<file path="src/rtl/sim_control_if.sv">
// Wishbone classic bus bundle for the sim_control test-control peripheral.
// Signal suffixes are named from the slave's point of view.
interface sim_control_if;
    logic        cyc_i;
    logic        stb_i;
    logic        we_i;
    logic [31:0] adr_i;
    logic [3:0]  sel_i;
    logic [31:0] dat_i;
    logic [31:0] dat_o;
    logic        ack_o;
    logic        err_o;
    logic        rty_o;

    modport slave (
        input  cyc_i, stb_i, we_i, adr_i, sel_i, dat_i,
        output dat_o, ack_o, err_o, rty_o
    );

    modport master (
        output cyc_i, stb_i, we_i, adr_i, sel_i, dat_i,
        input  dat_o, ack_o, err_o, rty_o
    );
endinterface

</file>
<file path="src/rtl/sim_control.sv">
// Simulation test-control peripheral: signature bounds + HALT register, RAM signature dump.
// Optional watchdog enabled by defining CONTROL_TIMEOUT_EN.
module sim_control #(
    parameter logic [31:0] BASE_ADDRESS        = 32'h3000_0000,
    parameter logic [31:0] MEMORY_BASE_ADDRESS = 32'h2000_0000,
    parameter logic [31:0] MEMORY_SIZE         = 32'h0000_4000,
    parameter int unsigned TIMEOUT_CYCLES      = 200000
) (
    input  logic              clk_i,
    input  logic              rst_i,
    sim_control_if.slave      wb,
    output logic              mem_rd_o,
    output logic [31:0]       mem_adr_o,
    input  logic [31:0]       mem_dat_i,
    output logic              sig_valid_o,
    output logic [31:0]       sig_data_o,
    output logic              done_o,
    output logic              fail_o,
    output logic              timeout_o,
    output logic [2:0]        dbg_state_o
);

    typedef enum logic [2:0] {S_IDLE, S_CHECK, S_REQ, S_WAIT, S_DONE} state_t;

    localparam logic [32:0] MEM_LO = {1'b0, MEMORY_BASE_ADDRESS};
    localparam logic [32:0] MEM_HI = {1'b0, MEMORY_BASE_ADDRESS} + {1'b0, MEMORY_SIZE};

    state_t      state_q, state_d;
    logic        ack_q, err_q;
    logic [31:0] dat_q;
    logic [31:0] sig_begin, sig_end;
    logic [31:0] cur_adr, end_q;
    logic        fail_q;

    // Handshake: a request is cyc & stb with the address in our 32-byte window.
    // ack/err are registered one-cycle pulses; while either is high no new
    // request is taken, so a held strobe is answered every second cycle.
    logic        selected, req, mapped, halt_cmd, bounds_ok;
    logic [1:0]  reg_idx;
    logic [31:0] status, rd_data;

    assign selected = wb.cyc_i & wb.stb_i & (wb.adr_i[31:5] == BASE_ADDRESS[31:5]);
    assign req      = selected & ~ack_q & ~err_q;
    assign mapped   = ~wb.adr_i[4];
    assign reg_idx  = wb.adr_i[3:2];
    assign halt_cmd = req & mapped & wb.we_i & (reg_idx == 2'd2) & wb.sel_i[0] & wb.dat_i[0];

    assign status = {27'd0, timeout_o, fail_q, (state_q == S_DONE),
                     (state_q == S_CHECK) | (state_q == S_REQ) | (state_q == S_WAIT),
                     (state_q != S_IDLE)};

    always_comb begin
        rd_data = 32'd0;
        case (reg_idx)
            2'd0:    rd_data = sig_begin;
            2'd1:    rd_data = sig_end;
            2'd3:    rd_data = status;
            default: rd_data = 32'd0;
        endcase
    end

    function automatic logic [31:0] merge_bytes(input logic [31:0] old_v,
                                                input logic [31:0] new_v,
                                                input logic [3:0]  sel);
        logic [31:0] r;
        r = old_v;
        for (int b = 0; b < 4; b++) begin
            if (sel[b]) r[b*8 +: 8] = new_v[b*8 +: 8];
        end
        return r;
    endfunction

    always_ff @(posedge clk_i or negedge rst_i) begin
        if (!rst_i) begin
            ack_q     <= 1'b0;
            err_q     <= 1'b0;
            dat_q     <= 32'd0;
            sig_begin <= 32'd0;
            sig_end   <= 32'd0;
        end else begin
            ack_q <= req & mapped;
            err_q <= req & ~mapped;
            dat_q <= (req & mapped & ~wb.we_i) ? rd_data : 32'd0;
            if (req & mapped & wb.we_i) begin
                if (reg_idx == 2'd0) sig_begin <= merge_bytes(sig_begin, wb.dat_i, wb.sel_i);
                if (reg_idx == 2'd1) sig_end   <= merge_bytes(sig_end, wb.dat_i, wb.sel_i);
            end
        end
    end

    assign wb.ack_o = ack_q;
    assign wb.err_o = err_q;
    assign wb.dat_o = dat_q;
    assign wb.rty_o = 1'b0;

    // Bounds are judged on the live registers in CHECK, the same values latched there.
    assign bounds_ok = (sig_begin[1:0] == 2'b00) && (sig_end[1:0] == 2'b00) &&
                       ({1'b0, sig_begin} >= MEM_LO) && (sig_begin <= sig_end) &&
                       ({1'b0, sig_end} <= MEM_HI);

    always_ff @(posedge clk_i or negedge rst_i) begin
        if (!rst_i) state_q <= S_IDLE;
        else        state_q <= state_d;
    end

    always_comb begin
        state_d     = state_q;
        mem_rd_o    = 1'b0;
        mem_adr_o   = 32'd0;
        sig_valid_o = 1'b0;
        sig_data_o  = 32'd0;
        case (state_q)
            S_IDLE:  if (halt_cmd) state_d = S_CHECK;
            S_CHECK: begin
                if (!bounds_ok || (sig_begin == sig_end)) state_d = S_DONE;
                else                                      state_d = S_REQ;
            end
            S_REQ: begin
                mem_rd_o  = 1'b1;
                mem_adr_o = cur_adr - MEMORY_BASE_ADDRESS;
                state_d   = S_WAIT;
            end
            S_WAIT: begin
                sig_valid_o = 1'b1;
                sig_data_o  = mem_dat_i;
                state_d     = ((cur_adr + 32'd4) == end_q) ? S_DONE : S_REQ;
            end
            S_DONE:  state_d = S_DONE;
            default: state_d = S_IDLE;
        endcase
    end

    always_ff @(posedge clk_i or negedge rst_i) begin
        if (!rst_i) begin
            cur_adr <= 32'd0;
            end_q   <= 32'd0;
            fail_q  <= 1'b0;
        end else begin
            if (state_q == S_CHECK) begin
                cur_adr <= sig_begin;
                end_q   <= sig_end;
                if (!bounds_ok) fail_q <= 1'b1;
            end
            if (state_q == S_WAIT) cur_adr <= cur_adr + 32'd4;
        end
    end

    assign done_o      = (state_q == S_DONE);
    assign fail_o      = fail_q;
    assign dbg_state_o = state_q;

`ifdef CONTROL_TIMEOUT_EN
    localparam logic [31:0] WD_LIMIT = 32'(TIMEOUT_CYCLES);
    logic [31:0] wd_cnt;

    // Counts idle cycles only and freezes at the limit, keeping timeout_o sticky.
    always_ff @(posedge clk_i or negedge rst_i) begin
        if (!rst_i)                                           wd_cnt <= 32'd0;
        else if ((state_q == S_IDLE) && (wd_cnt != WD_LIMIT)) wd_cnt <= wd_cnt + 32'd1;
    end

    assign timeout_o = (wd_cnt == WD_LIMIT);
`else
    logic [31:0] unused_timeout;
    assign unused_timeout = 32'(TIMEOUT_CYCLES);
    assign timeout_o      = 1'b0;
`endif

    logic unused_adr;
    assign unused_adr = ^wb.adr_i[1:0];

endmodule

</file>
<file path="src/flat_wrapper.sv">
// flat-port wrapper written by rule: the top's interface ports become plain ports
module sim_control_flat 
#(
    parameter logic [31:0] BASE_ADDRESS        = 32'h3000_0000,
    parameter logic [31:0] MEMORY_BASE_ADDRESS = 32'h2000_0000,
    parameter logic [31:0] MEMORY_SIZE         = 32'h0000_4000,
    parameter int unsigned TIMEOUT_CYCLES      = 200000
)
  (clk_i, rst_i, mem_rd_o, mem_adr_o, mem_dat_i, sig_valid_o, sig_data_o, done_o, fail_o, timeout_o, dbg_state_o, wb_cyc_i, wb_stb_i, wb_we_i, wb_adr_i, wb_sel_i, wb_dat_i, wb_dat_o, wb_ack_o, wb_err_o, wb_rty_o);
  sim_control_if wb_i ();
  input  logic clk_i;
  input  logic rst_i;
  output logic mem_rd_o;
  output logic [31:0] mem_adr_o;
  input  logic [31:0] mem_dat_i;
  output logic sig_valid_o;
  output logic [31:0] sig_data_o;
  output logic done_o;
  output logic fail_o;
  output logic timeout_o;
  output logic [2:0] dbg_state_o;
  input wire logic [$bits(wb_i.cyc_i)-1:0] wb_cyc_i;
  input wire logic [$bits(wb_i.stb_i)-1:0] wb_stb_i;
  input wire logic [$bits(wb_i.we_i)-1:0] wb_we_i;
  input wire logic [$bits(wb_i.adr_i)-1:0] wb_adr_i;
  input wire logic [$bits(wb_i.sel_i)-1:0] wb_sel_i;
  input wire logic [$bits(wb_i.dat_i)-1:0] wb_dat_i;
  output wire logic [$bits(wb_i.dat_o)-1:0] wb_dat_o;
  output wire logic [$bits(wb_i.ack_o)-1:0] wb_ack_o;
  output wire logic [$bits(wb_i.err_o)-1:0] wb_err_o;
  output wire logic [$bits(wb_i.rty_o)-1:0] wb_rty_o;
  assign wb_i.cyc_i = wb_cyc_i;
  assign wb_i.stb_i = wb_stb_i;
  assign wb_i.we_i = wb_we_i;
  assign wb_i.adr_i = wb_adr_i;
  assign wb_i.sel_i = wb_sel_i;
  assign wb_i.dat_i = wb_dat_i;
  assign wb_dat_o = wb_i.dat_o;
  assign wb_ack_o = wb_i.ack_o;
  assign wb_err_o = wb_i.err_o;
  assign wb_rty_o = wb_i.rty_o;
  sim_control #(.BASE_ADDRESS(BASE_ADDRESS), .MEMORY_BASE_ADDRESS(MEMORY_BASE_ADDRESS), .MEMORY_SIZE(MEMORY_SIZE), .TIMEOUT_CYCLES(TIMEOUT_CYCLES)) u_core (.clk_i(clk_i), .rst_i(rst_i), .wb(wb_i), .mem_rd_o(mem_rd_o), .mem_adr_o(mem_adr_o), .mem_dat_i(mem_dat_i), .sig_valid_o(sig_valid_o), .sig_data_o(sig_data_o), .done_o(done_o), .fail_o(fail_o), .timeout_o(timeout_o), .dbg_state_o(dbg_state_o));
endmodule
</file>
<file path="config.mk">
export PLATFORM = ihp-sg13g2
export DESIGN_NAME = sim_control_flat
export DESIGN_NICKNAME = d
export VERILOG_FILES = /design/src/rtl/sim_control_if.sv /design/src/rtl/sim_control.sv /design/src/flat_wrapper.sv
export SDC_FILE = /design/constraint.sdc
export NUM_CORES = 1
export LEC_CHECK = 0
export BUFFER_PORTS_ARGS = -buffer_cell sg13g2_buf_1
export CAP_MARGIN = 5
export CORE_UTILIZATION = 51
export CTS_CLUSTER_DIAMETER = 150
export DETAILED_ROUTE_END_ITERATION = 16
export HOLD_SLACK_MARGIN = 0.02
export PLACE_DENSITY = 0.89
export SLEW_MARGIN = 20
export SYNTH_ARGS = -nofsm -noshare
export SYNTH_HDL_FRONTEND = slang
export SYNTH_SLANG_ARGS = --single-unit
</file>
<file path="constraint.sdc">
create_clock -name clk_i -period 1.8 [get_ports clk_i]
set_clock_uncertainty 0.15 [all_clocks]
set_input_delay 0.36 -clock clk_i [delete_from_list [all_inputs] [get_ports clk_i]]
set_output_delay 0.36 -clock clk_i [all_outputs]
set_load 0.005 [all_outputs]
</file>
<file path="ihp-sg13g2_excerpts/config.mk">
# From ihp-sg13g2/config.mk (excerpt)
# A value set with ?= is a default, which the design's own settings replace.
export DONT_USE_CELLS += \
sg13g2_lgcp_1 \
sg13g2_sighold \
sg13g2_slgcp_1 \
sg13g2_dfrbp_2
export IO_PLACER_V ?= Metal2
export IO_PLACER_H ?= Metal3
export CORE_MARGIN ?= 17.5
export PLACE_DENSITY ?= 0.65
export MIN_ROUTING_LAYER    ?= Metal2
export MAX_ROUTING_LAYER    ?= Metal5
</file>
<file path="ihp-sg13g2_excerpts/tech.lef">
# From ihp-sg13g2/lef/sg13g2_tech.lef (excerpt)
LAYER Metal1
  TYPE ROUTING ;
  DIRECTION HORIZONTAL ;
  PITCH 0.42 ;
  WIDTH 0.16 ;
END Metal1
LAYER Metal2
  TYPE ROUTING ;
  DIRECTION VERTICAL ;
  PITCH 0.48 ;
  WIDTH 0.20 ;
END Metal2
LAYER Metal3
  TYPE ROUTING ;
  DIRECTION HORIZONTAL ;
  PITCH 0.42 ;
  WIDTH 0.20 ;
END Metal3
LAYER Metal4
  TYPE ROUTING ;
  DIRECTION VERTICAL ;
  PITCH 0.48 ;
  WIDTH 0.20 ;
END Metal4
LAYER Metal5
  TYPE ROUTING ;
  DIRECTION HORIZONTAL ;
  PITCH 0.42 ;
  WIDTH 0.20 ;
END Metal5
# From ihp-sg13g2/lef/sg13g2_stdcell.lef (excerpt)
SITE CoreSite
  CLASS CORE ;
  SIZE 0.48 BY 3.78 ;
END CoreSite
</file>
<file path="ihp-sg13g2_excerpts/setRC.tcl">
# From ihp-sg13g2/setRC.tcl (excerpt)
# kohm/um and pF/um, for estimates until the routed wires are extracted.
set_layer_rc -layer Metal2 -resistance 2.53519E-03 -capacitance 1.69121E-04
set_layer_rc -layer Metal3 -resistance 1.54329E-03 -capacitance 1.82832E-04
set_layer_rc -layer Metal4 -resistance 6.31424E-04 -capacitance 1.66454E-04
set_layer_rc -layer Metal5 -resistance 6.84051E-04 -capacitance 8.57431E-05
set_wire_rc -signal -resistance 2.07259E-03 -capacitance 1.73072E-04
set_wire_rc -clock -resistance 2.48603E-03 -capacitance 1.44812E-04
</file>
<file path="ihp-sg13g2_excerpts/cells.lib">
/* Parts of the Liberty data used for synthesis and timing (excerpt, values as in the source).
   Cells: for some kinds of gate, the type with the most total area after synthesis of the first
   run. Some cells of the worst setup path after synthesis of the first run are included. Delay
   tables are given for some arcs of that path, cut to the rows and columns near its slews and
   loads. The other tables are samples, cut to their first index points. Other cells, attributes and
   tables are omitted. */
/* ihp-sg13g2/lib/sg13g2_stdcell_typ_1p20V_25C.lib */
library (sg13g2_stdcell_typ_1p20V_25C) {
  delay_model : table_lookup;
  capacitive_load_unit (1,pf);
  leakage_power_unit : "1pW";
  time_unit : "1ns";
  voltage_unit : "1V";
  nom_temperature : 25;
  nom_voltage : 1.2;
  operating_conditions (sg13g2_stdcell_typ_1p20V_25C) {
    process : 1;
    temperature : 25;
    voltage : 1.2;
  }
  lu_table_template (TIMING_DELAY_7x7ds1) {
    variable_1 : input_net_transition;
    variable_2 : total_output_net_capacitance;
  }
  power_lut_template (passive_POWER_7x1ds1) {
    variable_1 : input_transition_time;
  }
  cell (sg13g2_a21oi_1) {
    area : 9.072;
    cell_leakage_power : 114.477;
    pin (Y) {
      direction : "output";
      function : "!((A1*A2)+B1)";
      timing () {
        related_pin : "A1";
        timing_sense : negative_unate;
        timing_type : combinational;
        cell_fall (TIMING_DELAY_7x7ds1) {
          index_1 ("0.0186, 0.0966, 0.174");
          index_2 ("0.001, 0.0234");
          values ( \
            "0.0394872, 0.134277", \
            "0.0686326, 0.176287", \
            "0.0868663, 0.213236" \
          );
        }
      }
    }
    pin (A1) {
      direction : "input";
      capacitance : 0.00301392;
    }
    pin (A2) {
      direction : "input";
      capacitance : 0.00304949;
    }
    pin (B1) {
      direction : "input";
      capacitance : 0.00287829;
    }
  }
  cell (sg13g2_and2_1) {
    area : 9.072;
    cell_leakage_power : 137.61;
    pin (X) {
      direction : "output";
      function : "(A*B)";
      timing () {
        related_pin : "B";
        timing_sense : positive_unate;
        timing_type : combinational;
        cell_rise (TIMING_DELAY_7x7ds1) {
          index_1 ("0.174, 0.3294, 0.6408");
          index_2 ("0.001, 0.0234, 0.039");
          values ( \
            "0.12286, 0.19369, 0.237393", \
            "0.153264, 0.226618, 0.270243", \
            "0.194895, 0.275986, 0.319144" \
          );
        }
      }
    }
    pin (A) {
      direction : "input";
      capacitance : 0.00254256;
    }
    pin (B) {
      direction : "input";
      capacitance : 0.00253612;
    }
  }
  cell (sg13g2_buf_1) {
    area : 7.2576;
    cell_leakage_power : 110.317;
    pin (X) {
      direction : "output";
      function : "A";
    }
    pin (A) {
      direction : "input";
      capacitance : 0.00226339;
    }
  }
  cell (sg13g2_buf_4) {
    area : 14.5152;
    pin (X) {
      direction : "output";
      function : "A";
      timing () {
        related_pin : "A";
        timing_sense : positive_unate;
        timing_type : combinational;
        cell_rise (TIMING_DELAY_7x7ds1) {
          index_1 ("0.0186, 0.0966, 0.174");
          index_2 ("0.001, 0.0936");
          values ( \
            "0.0708627, 0.146472", \
            "0.112562, 0.189354", \
            "0.142069, 0.221334" \
          );
        }
      }
    }
    pin (A) {
      direction : "input";
      capacitance : 0.00370215;
    }
  }
  cell (sg13g2_buf_8) {
    area : 23.5872;
    pin (X) {
      direction : "output";
      function : "A";
      timing () {
        related_pin : "A";
        timing_sense : positive_unate;
        timing_type : combinational;
        cell_rise (TIMING_DELAY_7x7ds1) {
          index_1 ("0.0186, 0.0966");
          index_2 ("0.001, 0.1872");
          values ( \
            "0.0558704, 0.128711", \
            "0.0936785, 0.167695" \
          );
        }
      }
    }
    pin (A) {
      direction : "input";
      capacitance : 0.00856578;
    }
  }
  cell (sg13g2_dfrbpq_1) {
    area : 48.9888;
    cell_leakage_power : 510.516;
    pin (Q) {
      direction : "output";
      function : "IQ";
      timing () {
        related_pin : "CLK";
        timing_sense : non_unate;
        timing_type : rising_edge;
        cell_rise (TIMING_DELAY_7x7ds1) {
          index_1 ("0.0186, 0.0966");
          index_2 ("0.001, 0.0234, 0.039");
          values ( \
            "0.156312, 0.221556, 0.264872", \
            "0.193883, 0.259702, 0.303134" \
          );
        }
      }
    }
    pin (CLK) {
      direction : "input";
      capacitance : 0.00276968;
      internal_power () {
        rise_power (passive_POWER_7x1ds1) {
          index_1 ("0.0186, 0.0966");
          values ( \
            "0.0110468, 0.0106605" \
          );
        }
      }
    }
    pin (D) {
      direction : "input";
      capacitance : 0.00141962;
    }
    pin (RESET_B) {
      direction : "input";
      capacitance : 0.00508666;
    }
    ff (IQ,IQN) {
      clear : "RESET_B'";
      clocked_on : "CLK";
      next_state : "D";
    }
  }
  cell (sg13g2_mux2_1) {
    area : 18.144;
    cell_leakage_power : 246.339;
    pin (X) {
      direction : "output";
      function : "(!S*A0)+(S*A1)";
    }
    pin (A0) {
      direction : "input";
      capacitance : 0.00278055;
    }
    pin (A1) {
      direction : "input";
      capacitance : 0.00288461;
    }
    pin (S) {
      direction : "input";
      capacitance : 0.00505031;
    }
  }
  cell (sg13g2_nand4_1) {
    area : 10.8864;
    pin (Y) {
      direction : "output";
      function : "!(A*B*C*D)";
      timing () {
        related_pin : "C";
        timing_sense : negative_unate;
        timing_type : combinational;
        cell_fall (TIMING_DELAY_7x7ds1) {
          index_1 ("0.0186, 0.0966");
          index_2 ("0.001, 0.0234");
          values ( \
            "0.0791897, 0.257114", \
            "0.10484, 0.287102" \
          );
        }
      }
    }
    pin (A) {
      direction : "input";
      capacitance : 0.00287103;
    }
    pin (B) {
      direction : "input";
      capacitance : 0.00301034;
    }
    pin (C) {
      direction : "input";
      capacitance : 0.00302907;
    }
    pin (D) {
      direction : "input";
      capacitance : 0.00299934;
    }
  }
  cell (sg13g2_nor4_2) {
    area : 21.7728;
    pin (Y) {
      direction : "output";
      function : "!(A+B+C+D)";
      timing () {
        related_pin : "B";
        timing_sense : negative_unate;
        timing_type : combinational;
        cell_rise (TIMING_DELAY_7x7ds1) {
          index_1 ("0.0186, 0.0966");
          index_2 ("0.001, 0.0468");
          values ( \
            "0.106402, 0.381209", \
            "0.131772, 0.407908" \
          );
        }
      }
    }
    pin (A) {
      direction : "input";
      capacitance : 0.00575888;
    }
    pin (B) {
      direction : "input";
      capacitance : 0.00571716;
    }
    pin (C) {
      direction : "input";
      capacitance : 0.00567206;
    }
    pin (D) {
      direction : "input";
      capacitance : 0.00553397;
    }
  }
}
</file>
The excerpt's cells in the synthesized netlist of the first run
{"cell_type": "dfrbpq_1", "n": 166, "total_area_um2": 8132.1}
{"cell_type": "mux2_1", "n": 113, "total_area_um2": 2050.3}
{"cell_type": "buf_1", "n": 95, "total_area_um2": 689.5}
{"cell_type": "and2_1", "n": 74, "total_area_um2": 671.3}
{"cell_type": "a21oi_1", "n": 68, "total_area_um2": 616.9}
{"cell_type": "nand4_1", "n": 23, "total_area_um2": 250.4}
{"cell_type": "buf_8", "n": 3, "total_area_um2": 70.8}
{"cell_type": "buf_4", "n": 3, "total_area_um2": 43.5}
{"cell_type": "nor4_2", "n": 1, "total_area_um2": 21.8}
{"cell_type": "types not in the excerpt (24)", "n": 517, "total_area_um2": 4950.7}
{"cell_type": "total", "n": 1063, "total_area_um2": 17497.2}

Slew, load and delay along the worst setup path after synthesis of the first run
No wires, ideal clock.
{"block": "synth_launch", "path_kind": "reg-to-reg", "launch_clk_at_ns": 0.0000}
{"cell_type": "dfrbpq_1", "pins": "CLK->Q", "edges": "rise->rise", "input_slew_ns": 0.0000, "fanout": 1, "output_load_pF": 0.0087, "arc_delay_ns": 0.1698}
{"cell_type": "buf_8", "pins": "A->X", "edges": "rise->rise", "input_slew_ns": 0.0467, "fanout": 9, "output_load_pF": 0.0301, "arc_delay_ns": 0.0810}
{"cell_type": "nand4_1", "pins": "C->Y", "edges": "rise->fall", "input_slew_ns": 0.0296, "fanout": 1, "output_load_pF": 0.0036, "arc_delay_ns": 0.1031}
{"cell_type": "buf_4", "pins": "A->X", "edges": "fall->fall", "input_slew_ns": 0.0789, "fanout": 10, "output_load_pF": 0.0351, "arc_delay_ns": 0.1153}
{"cell_type": "nor4_2", "pins": "B->Y", "edges": "fall->rise", "input_slew_ns": 0.0428, "fanout": 9, "output_load_pF": 0.0278, "arc_delay_ns": 0.2754}
{"cell_type": "and2_1", "pins": "B->X", "edges": "rise->rise", "input_slew_ns": 0.2919, "fanout": 1, "output_load_pF": 0.0039, "arc_delay_ns": 0.1552}
{"cell_type": "buf_4", "pins": "A->X", "edges": "rise->rise", "input_slew_ns": 0.0369, "fanout": 5, "output_load_pF": 0.0172, "arc_delay_ns": 0.0939}
{"cell_type": "nand4_1", "pins": "B->Y", "edges": "rise->fall", "input_slew_ns": 0.0352, "fanout": 1, "output_load_pF": 0.0030, "arc_delay_ns": 0.0924}
{"cell_type": "a221oi_1", "pins": "B2->Y", "edges": "fall->rise", "input_slew_ns": 0.0782, "fanout": 1, "output_load_pF": 0.0026, "arc_delay_ns": 0.1434}
{"cell_type": "and4_1", "pins": "D->X", "edges": "rise->rise", "input_slew_ns": 0.1043, "fanout": 2, "output_load_pF": 0.0060, "arc_delay_ns": 0.1882}
{"cell_type": "a21oi_1", "pins": "A1->Y", "edges": "rise->fall", "input_slew_ns": 0.0512, "fanout": 1, "output_load_pF": 0.0022, "arc_delay_ns": 0.0571}
{"cell_type": "nand2b_1", "pins": "A_N->Y", "edges": "fall->fall", "input_slew_ns": 0.0454, "fanout": 1, "output_load_pF": 0.0014, "arc_delay_ns": 0.0756}
{"block": "synth_path_end", "arrival_ns": 1.5502, "t_required_ns": 1.5293, "slack_ns": -0.0210}

==> results.md, run 1 <==
- Outcome: finished, violations left
- Failing checks: fanout limit, setup timing
- Leading register cell type out of synthesis: dfrbpq_1
- Fin util: 66.0%
- Register bit total from synthesis: 166
- DRT Wirelength: 48500 µm
- WHS Path Cells: 2
- Crit path arrival time: 2.05 ns
- Hold Fails Final Rpt: 0
- Setup crit end kind: register
- Post-DRT Antenna Nets: 0
- GRT Overall Usage: 12.1%
- Tot Pwr: 9.06 mW
- CP max stage delay: 0.25 ns
- Cell area after synthesis: 17500 µm²
- Crit Reg-Reg Endpoint: u_core.dbg_state_o[1]$_DFFE_PN0P_
- CTS max path bufs: 3
- Multiplexer share of the synthesized area: 11.7%
- Sequential area share after synthesis: 46.5%
- DIE AREA: 48500 µm²
- Fin nets: 1560
- Top-Level Pins: 212
- Top cells by count, synth: 166 x dfrbpq_1, 113 x mux2_1, 95 x buf_1
- R2R depth: 10
- Root buffer cell: buf_8
- Worst-path maximum fanout: 7
- Layout cell share with drive strength beyond 1: 10.8%
- Compound-Gate Fraction of Synth Area: 9.64%
- Hold_ws: 0.0399 ns
- Tcrit/Tclk final: 108%
- Final setup vio count: 4
- Cells after DPL: 1373
- Max Clock Freq: 513 MHz
- Vias in the first global route: 9257
- Area share of xor/xnor cells in the synthesized design: 3.90%
- RSZ-0062 raised after global routing: true
- Vias per inst: 6.87
- Sink Count: 166
- Std-Cell Rows: 48
- Clock slew at reported path FFs: 0.03 ns
- Worst Tran Pin Value: 0.345 ns
- Grt total ovfl: 0
- Post-synth top area cell: dfrbpq_1
- Buf/Inv on CP: 2
- Drt wl/cell: 33.2 µm
- Worst setup margin: -0.148 ns
- Pins over their fanout limit: 1
- Starting density of the core: 52.2%
- Min-Delay Endpoint: u_core.sig_begin[31]$_DFFE_PN0P_
- Metal3 routed WL: 20400 µm
- Final cell count without fillers: 1459
- WS Path Type: reg -> reg
- Pwr Density: 409 nW/µm²
- Crit path time final: 1.95 ns
- IO buf count: 207
- CP Data Required Time: 1.91 ns
- Die Ht: 220 µm
- MaxCap Viol Count: 0
- CTS tree: done
- Initial antenna violation count: 0
- Synth top area cells: dfrbpq_1 46%, mux2_1 12%, buf_1 3.9%
- Skew-Pair Late Insertion Delay: 0.38 ns
- GPL Wtd Cong: 0.626
- Critical-path cell list: buf_2 -> and4_1 -> buf_1 -> and4_1 -> mux2_1 -> a22oi_1 -> a221oi_1 -> and4_2 -> a21oi_2 -> nand2b_1
- TAP cells: 0
- # diodes: 0
- Final-report max-slew violation count: 0
- Slowest-stage cell, CP: and4_1
- Count leader, synth: dfrbpq_1
- Largest family of logic cells by synthesized area: simple AND/OR/NAND/NOR gates
- Vias: 10025
- Post-synthesis simple-gate area fraction: 21.9%
- Highest Signal Layer: Metal5
- Area delta synth->final: 26.6%
- First-pass GRT wire length: 68100 µm
- DP HPWL: 33600 µm
- CTS Buf Count: 49
- Post-Syn Instances: 1063
- CP Launch Type: register
- Wl on Metal2: 22500 µm
- Drt pass-1 iters: 5
- Die width: 220 µm
- Place WS: -0.227 ns
- Metal4 WL post-DR: 5430 µm
- R2r setup slk: -0.15 ns
- DRC errors left: 0
- Synth top area share: 46.5%
- Yosys warns: 1
- Peak VDD IR: 12.9 mV
- Cell mode on critical path: and4_1
- Initial DRC count: 864
- Mean post-synth cell area: 16.5 µm²
- Max-slew headroom at the worst pin: 86.2%
- Leak pwr: 903 nW
- Core Area: 33500 µm²
- HP Class: in -> reg
- Reg2reg start: u_core.cur_adr[5]$_DFFE_PN0P_
- CP top delay family: simple AND/OR/NAND/NOR gates
- Largest net degree at the start of global routing: 17
- Hold_sp: wb_dat_i[31]
- Htree depth: 5
- Fillcell total: 1421
- Distinct cell type count after synthesis: 33
cell usage in the layout (no fill, tap or decap), types with 6 or more instances in the layout:
cell	count
a22oi_1	22
buf_16	18
and4_1	6
a21oi_1	64
a221oi_1	16
nor2_1	71
buf_2	41
nand2b_1	44
dfrbpq_1	159
buf_8	44
nand3b_1	7
buf_4	15
nor3_1	20
dlygate4sd3_1	11
or3_1	6
xnor2_1	29
mux2_1	113
nor2b_1	53
and2_1	72
nand2_1	41
dfrbpq_2	7
nor4_2	11
xor2_1	18
inv_1	29
o21ai_1	59
nand3_1	25
buf_1	380
nor4_1	16
nand4_1	23
through the flow:
stage,setup TNS (ns),area [µm²]
final,-0.296,22100
after global routing,-1.26,22100
after CTS,-0.00248,21800
after detailed placement,-14.39,19900
after global placement,-6.99,19900
after floorplan,0,17500
what timing repair did:
action,4_1_cts,5_1_grt
hold endpoints to repair,11,2
pin swaps,14,28
setup endpoints to repair,69,69
resized for setup,27,38
hold buffers,9,2
setup buffers,4,17
per-layer routing:
layer   up-vias  track usage (%)
Metal4       24             1.08
Metal1     4568                -
Metal2     4687             31.1
Metal3      746             17.9
Metal5        -           0.0144
worst max-delay path by stage:
stage | start | to | depth (start not counted)
5_1_grt | u_core.cur_adr[5]$_DFFE_PN0P_ | u_core.dbg_state_o[1]$_DFFE_PN0P_ | 10
4_1_cts | u_core.cur_adr[3]$_DFFE_PN0P_ | u_core.dbg_state_o[1]$_DFFE_PN0P_ | 10
3_3_place_gp | wb_adr_i[25] | u_core.sig_begin[9]$_DFFE_PN0P_ | 11
2_1_floorplan | wb_adr_i[25] | u_core.sig_begin[31]$_DFFE_PN0P_ | 9
6_report | u_core.cur_adr[5]$_DFFE_PN0P_ | u_core.dbg_state_o[1]$_DFFE_PN0P_ | 10
3_5_place_dp | wb_adr_i[25] | u_core.wb.dat_o[7]$_DFF_PN0_ | 11
worst register-to-register path: cells and delay by family (launching register included):
family / cells / stage delay [ns]
and+or+nand+nor: 4 / 0.82
buffers and inverters: 2 / 0.23
muxes: 1 / 0.15
AOI/OAI and AO/OA: 3 / 0.30
DFF: 1 / 0.18
cell families after synthesis:
group           count (synthesis)
mux                           113
other cells                     1
buf+inv                       145
xor+xnor                       47
simple gates                  421
compound gates                170
flops                         166
sequential cells by signal, summed over array words and instances (netlist names):
register / count
u_core.wb.dat_o: 32
u_core.wb.err_o: 1
u_core.end_q: 32
u_core.wb.ack_o: 1
u_core.fail_o: 1
u_core.sig_end: 32
u_core.sig_begin: 32
u_core.cur_adr: 32
u_core.dbg_state_o: 3
report_power, final:
group	total, mW	switching (mW)	internal, mW
Clock	3.89	1.24	2.65
Combinational	0.178	0.104	0.0741
Sequential	4.99	0.00000000505	4.99
Total	9.06	1.34	7.71
area by class of cell:
type | count | area [µm²] | share of cell area, %
timing repair buffer | 460 | 3880 | 17.5
clock buffer | 49 | 1500 | 6.79
tie | 2 | 14.5 | 0.0655
multi-input combinational | 751 | 8430 | 38.1
sequential | 166 | 8140 | 36.8
clock inverter | 6 | 32.7 | 0.147
inverter | 25 | 140 | 0.631
Note: power is estimated with default switching activity, not from simulation.
==> inputs of run 2 (changes only) <==
==> constraint.sdc (replaced) <==
create_clock -name clk_i -period 1.8 [get_ports clk_i]
set_clock_uncertainty 0.15 [all_clocks]
set_input_delay 0.36 -clock clk_i [delete_from_list [all_inputs] [get_ports clk_i]]
set_output_delay 0.36 -clock clk_i [all_outputs]
set_load 0.05 [all_outputs]
==> results.md, run 2 (synthesis gave the netlist of run 1 again) <==
- Outcome: finished, violations left (unchanged)
- Failing checks: fanout limit, setup timing (unchanged)
- TAP cells: 0 (unchanged)
- Commonest non-fill, non-tap cell in the layout: buf_1 (unchanged)
- R2R depth: 10 (unchanged)
- Root buffer cell: buf_8 (unchanged)
- GRT Overall Usage: 12.9% (was 12.1%)
- WS Path Type: reg -> reg (unchanged)
- Worst Setup EP: u_core.dbg_state_o[2]$_DFFE_PN0P_ (was u_core.dbg_state_o[1]$_DFFE_PN0P_)
- Core Area: 33500 µm² (unchanged)
- HP Class: in -> reg (unchanged)
- Peak VDD IR: 9.79 mV (was 12.9 mV)
- Max-slew headroom at the worst pin: 86.5% (was 86.2%)
- CTS tree: done (unchanged)
- Largest net degree at the start of global routing: 17 (unchanged)
- Slowest-stage cell, CP: and4_2 (was and4_1)
- GPL Wtd Cong: 0.600 (was 0.626)
- CP Data Required Time: 1.89 ns (was 1.91 ns)
- DP HPWL: 34200 µm (was 33600 µm)
- Die Ht: 220 µm (unchanged)
- DRC errors left: 0 (unchanged)
- Std-Cell Rows: 48 (unchanged)
- Hold Fails Final Rpt: 0 (unchanged)
- Die width: 220 µm (unchanged)
- Wl on Metal2: 22700 µm (was 22500 µm)
- CTS max path bufs: 3 (unchanged)
- Reg2reg start: u_core.cur_adr[5]$_DFFE_PN0P_ (unchanged)
- CP max stage delay: 0.23 ns (was 0.25 ns)
- CP Launch Type: register (unchanged)
- Setup crit end kind: register (unchanged)
- R2r setup slk: -0.16 ns (was -0.15 ns)
- Crit Reg-Reg Endpoint: u_core.dbg_state_o[2]$_DFFE_PN0P_ (was u_core.dbg_state_o[1]$_DFFE_PN0P_)
- Place WS: -0.230 ns (was -0.227 ns)
- Commonest non-fill, non-tap cells in the layout: 316 x buf_1, 158 x dfrbpq_1, 113 x mux2_1 (was 380 x buf_1, 159 x dfrbpq_1, 113 x mux2_1)
- CP top delay family: simple AND/OR/NAND/NOR gates (unchanged)
- # diodes: 0 (unchanged)
- Pwr Density: 394 nW/µm² (was 409 nW/µm²)
- Initial antenna violation count: 0 (unchanged)
- Grt total ovfl: 0 (unchanged)
- Starting density of the core: 52.2% (unchanged)
- DRT Wirelength: 49600 µm (was 48500 µm)
- Area delta synth->final: 31.9% (was 26.6%)
- Sink Count: 166 (unchanged)
- Max Clock Freq: 511 MHz (was 513 MHz)
- Tcrit/Tclk final: 109% (was 108%)
- Vias per inst: 6.94 (was 6.87)
- RSZ-0062 raised after global routing: true (unchanged)
- Pins over their fanout limit: 1 (unchanged)
- CTS Buf Count: 49 (unchanged)
- Fin nets: 1565 (was 1560)
- Drt pass-1 iters: 5 (unchanged)
- Skew-Pair Late Insertion Delay: 0.37 ns (was 0.38 ns)
- Leak pwr: 883 nW (was 903 nW)
- Vias in the first global route: 9517 (was 9257)
- Clock slew at reported path FFs: 0.03 ns (about the same)
- First-pass GRT wire length: 71600 µm (was 68100 µm)
- Worst Tran Pin Value: 0.338 ns (was 0.345 ns)
- DIE AREA: 48500 µm² (unchanged)
- Critical path depth: 10 (unchanged)
- Metal4 WL post-DR: 6240 µm (was 5430 µm)
- Tot Pwr: 9.08 mW (was 9.06 mW)
- Final setup vio count: 8 (was 4)
- Top-Level Pins: 212 (unchanged)
- Crit path arrival time: 2.05 ns (about the same)
- Buf/Inv on CP: 2 (unchanged)
- Metal3 routed WL: 20400 µm (about the same)
- Worst-path maximum fanout: 5 (was 7)
- Initial DRC count: 1107 (was 864)
- Final-report max-slew violation count: 0 (unchanged)
- Post-DRT Antenna Nets: 0 (unchanged)
- Layout cell share with drive strength beyond 1: 16.1% (was 10.8%)
- Fillcell total: 1349 (was 1421)
- Worst setup margin: -0.158 ns (was -0.148 ns)
- Critical-path cell list: nand4_1 -> buf_1 -> nor4_2 -> buf_2 -> and3_1 -> nand3_1 -> a221oi_1 -> and4_2 -> a21oi_1 -> nor2b_1 (was buf_2 -> and4_1 -> buf_1 -> and4_1 -> mux2_1 -> a22oi_1 -> a221oi_1 -> and4_2 -> a21oi_2 -> nand2b_1)
- Vias: 10163 (was 10025)
- MaxCap Viol Count: 0 (unchanged)
- Crit path time final: 1.96 ns (was 1.95 ns)
- Drt wl/cell: 33.9 µm (was 33.2 µm)
- CP startpoint: u_core.cur_adr[5]$_DFFE_PN0P_ (unchanged)
- IO buf count: 207 (unchanged)
- Htree depth: 5 (unchanged)
-- run 2: changes by cell type in the layout (fill, tap and decap cells not counted), sizes merged --
cell	previous run	this run
buf	498	503
-- run 2: repair_timing --
item                                    CTS  global route
pin swaps                                17            22
resized for setup                        37            55
hold buffers                              1            10
endpoints found under the setup margin   69           165
setup buffers                            10             8
hold endpoints to repair                  1            12
-- run 2: metal layers --
| layer | share of wire [%] | track usage [%] | vias to the layer above |
|---|---|---|---|
| Metal5 | 0.50 | 0 | - |
| Metal1 | - | - | 4580 |
| Metal2 | 46 | 32.6 | 4681 |
| Metal4 | 13 | 1.73 | 29 |
| Metal3 | 41 | 18.8 | 873 |
-- run 2: how the worst min path moves through the flow --
stage	startpoint	endpoint	slack, ns	depth (start not counted)
6_report	wb_dat_i[3]	u_core.sig_begin[3]$_DFFE_PN0P_	0.04	2
3_3_place_gp	u_core.dbg_state_o[0]$_DFFE_PN0P_	u_core.dbg_state_o[0]$_DFFE_PN0P_	0.16	2
3_5_place_dp	u_core.end_q[19]$_DFFE_PN0P_	u_core.end_q[19]$_DFFE_PN0P_	0.17	1
2_1_floorplan	u_core.end_q[7]$_DFFE_PN0P_	u_core.end_q[7]$_DFFE_PN0P_	0.14	2
5_1_grt	wb_dat_i[7]	u_core.sig_end[7]$_DFFE_PN0P_	0.01	2
4_1_cts	wb_dat_i[14]	u_core.sig_begin[14]$_DFFE_PN0P_	0.02	2
-- run 2: power by group --
group / internal [mW] / total, mW / switching [mW]
registers: 4.99 / 4.99 / 0.00000000474
clock network: 2.65 / 3.91 / 1.26
logic: 0.0717 / 0.179 / 0.107
-- run 2: cell type report --
| class | count | area [µm²] | area share (%) |
|---|---|---|---|
| sequential | 166 | 8150 | 35.3 |
| tie | 2 | 14.5 | 0.0629 |
| clock buffer | 49 | 1500 | 6.52 |
| inverter | 25 | 138 | 0.598 |
| timing repair buffer | 465 | 4800 | 20.8 |
| multi-input combinational | 751 | 8440 | 36.6 |
| clock inverter | 6 | 32.7 | 0.142 |
-- run 2: metrics by stage --
step | utilization, % | area (µm²) | cells | setup TNS [ns] | hold slack, ns
6_report | 68.8 | 23100 | 1464 | -0.451 | 0.0414
5_1_grt | 68.8 | 23100 | 1464 | -1.31 | 0.0140
4_1_cts | 67.7 | 22700 | 1449 | 0 | 0.0223
3_5_place_dp | 62.3 | 20900 | 1385 | -15.00 | 0.168
3_3_place_gp | 62.3 | 20900 | 1385 | -8.46 | 0.162
2_1_floorplan | - | 17500 | 1064 | 0 | 0.141
==> inputs of run 3 (changes only) <==
--- a/config.mk
+++ b/config.mk
@@ -7,11 +7,14 @@
 export LEC_CHECK = 0
 export BUFFER_PORTS_ARGS = -buffer_cell sg13g2_buf_1
 export CAP_MARGIN = 5
-export CORE_UTILIZATION = 51
+export CELL_PAD_IN_SITES_DETAIL_PLACEMENT = 0
+export CELL_PAD_IN_SITES_GLOBAL_PLACEMENT = 1
+export CORE_UTILIZATION = 40
 export CTS_CLUSTER_DIAMETER = 150
 export DETAILED_ROUTE_END_ITERATION = 16
+export GPL_ROUTABILITY_DRIVEN = 0
 export HOLD_SLACK_MARGIN = 0.02
-export PLACE_DENSITY = 0.89
+export PLACE_DENSITY = 0.88
 export SLEW_MARGIN = 20
 export SYNTH_ARGS = -nofsm -noshare
 export SYNTH_HDL_FRONTEND = slang
==> results.md, run 3 (synthesis gave the netlist of run 1 again) <==
- R2R depth: 10 (unchanged)
- CP max stage delay: 0.20 ns (was 0.23 ns)
- TAP cells: 0 (unchanged)
- Final setup vio count: 1 (was 8)
- Clock slew at reported path FFs: 0.03 ns (about the same)
- CTS max path bufs: 3 (unchanged)
- Share of power burned in registers: 55.0% (about the same)
- Std-Cell Rows: 54 (was 48)
- CP Data Required Time: 1.89 ns (about the same)
- Setup crit end kind: register (unchanged)
- Reported net switching power: 1.36 mW (was 1.37 mW)
- Worst-path maximum fanout: 2 (was 5)
- CP Launch Type: register (unchanged)
- Critical-path cell list: xor2_1 -> nor4_2 -> nand4_1 -> buf_4 -> or3_1 -> buf_1 -> a221oi_1 -> nor4_2 -> o21ai_1 -> nor2b_1 (was nand4_1 -> buf_1 -> nor4_2 -> buf_2 -> and3_1 -> nand3_1 -> a221oi_1 -> and4_2 -> a21oi_1 -> nor2b_1)
- Tot Pwr: 9.08 mW (about the same)
- Largest net degree at the start of global routing: 17 (unchanged)
- Switching part of the total power: 15.0% (was 15.1%)
- Combined area of the multi-input logic cells: 8400 µm² (was 8440 µm²)
- Hold_ws: 0.0451 ns (was 0.0414 ns)
- R2r setup slk: -0.002 ns (was -0.16 ns)
- Layout cell share with drive strength beyond 1: 15.2% (was 16.1%)
- Fillcell total: 2294 (was 1349)
- IO buf count: 207 (unchanged)
- Internal Pwr Total: 7.71 mW (about the same)
- Vias in the first global route: 9077 (was 9517)
- Sink Count: 166 (unchanged)
- WS Path Type: reg -> reg (unchanged)
- Critical path depth: 10 (unchanged)
- FF+latch area: 8150 µm² (about the same)
- HP Class: in -> reg (unchanged)
- Worst Tran Pin Value: 0.316 ns (was 0.338 ns)
- Fin nets: 1578 (was 1565)
- Pins over their fanout limit: 1 (unchanged)
- Combinational cell fraction of total power: 2.1% (was 2.0%)
- Leak pwr: 1400 nW (was 883 nW)
- CTS tree: done (unchanged)
- Commonest non-fill, non-tap cell in the layout: buf_1 (unchanged)
- DP HPWL: 34800 µm (was 34200 µm)
- Hold_sp: wb_dat_i[25] (was wb_dat_i[3])
- Core Area: 42600 µm² (was 33500 µm²)
- WHS Path Cells: 2 (unchanged)
- DRT Wirelength: 43400 µm (was 49600 µm)
- Tcrit/Tclk final: 100% (was 109%)
- Area delta synth->final: 32.7% (was 31.9%)
- CTS Buf Count: 49 (unchanged)
- Reg2reg start: u_core.sig_end[23]$_DFFE_PN0P_ (was u_core.cur_adr[5]$_DFFE_PN0P_)
- Root buffer cell: buf_8 (unchanged)
- Hold Fails Final Rpt: 0 (unchanged)
- DP Area: 21000 µm² (was 20900 µm²)
- Final instance area: 23200 µm² (was 23100 µm²)
- Grt total ovfl: 0 (unchanged)
- Worst Setup EP: u_core.dbg_state_o[2]$_DFFE_PN0P_ (unchanged)
- Max-slew headroom at the worst pin: 87.4% (was 86.5%)
- Die Ht: 244 µm (was 220 µm)
- Peak VDD IR: 8.89 mV (was 9.79 mV)
- Htree depth: 5 (unchanged)
- RSZ-0062 raised after global routing: true (unchanged)
- Crit Reg-Reg Endpoint: u_core.dbg_state_o[2]$_DFFE_PN0P_ (unchanged)
- Die width: 244 µm (was 220 µm)
- Fin util: 54.5% (was 68.8%)
- Starting density of the core: 41.1% (was 52.2%)
- Crit path arrival time: 1.90 ns (was 2.05 ns)
- Drt wl/cell: 29.4 µm (was 33.9 µm)
- Max Clock Freq: 555 MHz (was 511 MHz)
- Drt pass-1 iters: 5 (unchanged)
- # diodes: 0 (unchanged)
- Crit path time final: 1.80 ns (was 1.96 ns)
- Final-report max-slew violation count: 0 (unchanged)
- Initial antenna violation count: 0 (unchanged)
- Worst setup margin: -0.00157 ns (was -0.158 ns)
- Failing checks: fanout limit, setup timing (unchanged)
- CP startpoint: u_core.sig_end[23]$_DFFE_PN0P_ (was u_core.cur_adr[5]$_DFFE_PN0P_)
- DIE AREA: 59600 µm² (was 48500 µm²)
- First-pass GRT wire length: 65500 µm (was 71600 µm)
- Skew-Pair Late Insertion Delay: 0.37 ns (about the same)
- GRT Overall Usage: 9.49% (was 12.9%)
- Cell mode on critical path: nor4_2
- Clk pwr share: 42.9% (was 43.1%)
- Vias per inst: 6.01 (was 6.94)
- Commonest non-fill, non-tap cells in the layout: 329 x buf_1, 157 x dfrbpq_1, 113 x mux2_1 (was 316 x buf_1, 158 x dfrbpq_1, 113 x mux2_1)
- Outcome: finished, violations left (unchanged)
- Post-DRT Antenna Nets: 0 (unchanged)
- Initial DRC count: 540 (was 1107)
- Vias: 8884 (was 10163)
- Buf/Inv on CP: 2 (unchanged)
- MaxCap Viol Count: 0 (unchanged)
- Top-Level Pins: 212 (unchanged)
- Pwr Density: 391 nW/µm² (was 394 nW/µm²)
- Setup TNS: -0.00157 ns (was -0.451 ns)
- DRC errors left: 0 (unchanged)
- CP top delay family: simple AND/OR/NAND/NOR gates (unchanged)
- Slowest-stage cell, CP: nor4_2 (was and4_2)
run 3: cell types whose count changed in the layout (fill, tap and decap cells not counted), moves of 3 or more:
cell     before  now
a21oi_1      65   68
buf_1       316  329
buf_4        21   18
a21oi_2       3    0
run 3: worst reg2reg max path: stages (launching register included):
cell      delay, ns
dfrbpq_2       0.18
xor2_1         0.11
nor4_2         0.20
nand4_1        0.16
buf_4          0.13
or3_1          0.19
buf_1          0.09
a221oi_1       0.17
nor4_2         0.09
o21ai_1        0.11
nor2b_1        0.12
run 3: per-stage QoR:
stage | setup slack, ns | cells
6_report | -0.00157 | 1477
5_1_grt | -0.111 | 1477
4_1_cts | -0.0149 | 1463
3_5_place_dp | -0.253 | 1392
3_3_place_gp | -0.225 | 1390
2_1_floorplan | 0.00115 | 1064
run 3: cell type report:
class,instances,share of cell area [%]
clock inverter,6,0.141
clock buffer,49,6.48
sequential,166,35.1
inverter,25,0.586
multi-input combinational,751,36.2
tie,2,0.0625
timing repair buffer,478,21.5
run 3: metal layers:
metal / track usage (%) / wire, µm / up-vias
Metal4: 0.336 / 1320 / 3
Metal5: 0 / 19 / -
Metal1: - / - / 4597
Metal2: 22.9 / 22200 / 4087
Metal3: 15.5 / 19900 / 197
run 3: worst min-delay path by stage:
stage / endpoint / slack (ns)
finish: u_core.sig_end[25]$_DFFE_PN0P_ / 0.05
global route: u_core.sig_end[24]$_DFFE_PN0P_ / 0.02
CTS: u_core.sig_begin[26]$_DFFE_PN0P_ / 0.02
detailed placement: u_core.end_q[5]$_DFFE_PN0P_ / 0.17
global placement: u_core.end_q[22]$_DFFE_PN0P_ / 0.17
floorplan: u_core.end_q[7]$_DFFE_PN0P_ / 0.14
run 3: what timing repair did:
item / in CTS / in global routing
pin swaps: 17 / 10
gates resized for setup: 41 / 31
endpoints found under the setup margin: 70 / 82
setup buffers: 9 / 10
hold endpoints to repair: 9 / 6
hold buffers: 8 / 4
run 3: power groups by stage:
stage          registers [mW]  clock network (mW)  logic [mW]
2_1_floorplan            5.04                   0      0.0241
3_3_place_gp             5.04                   0       0.160
3_5_place_dp             5.04                   0       0.169
4_1_cts                  4.99                3.91       0.181
5_1_grt                  4.99                4.07       0.204
6_report                 4.99                3.90       0.186
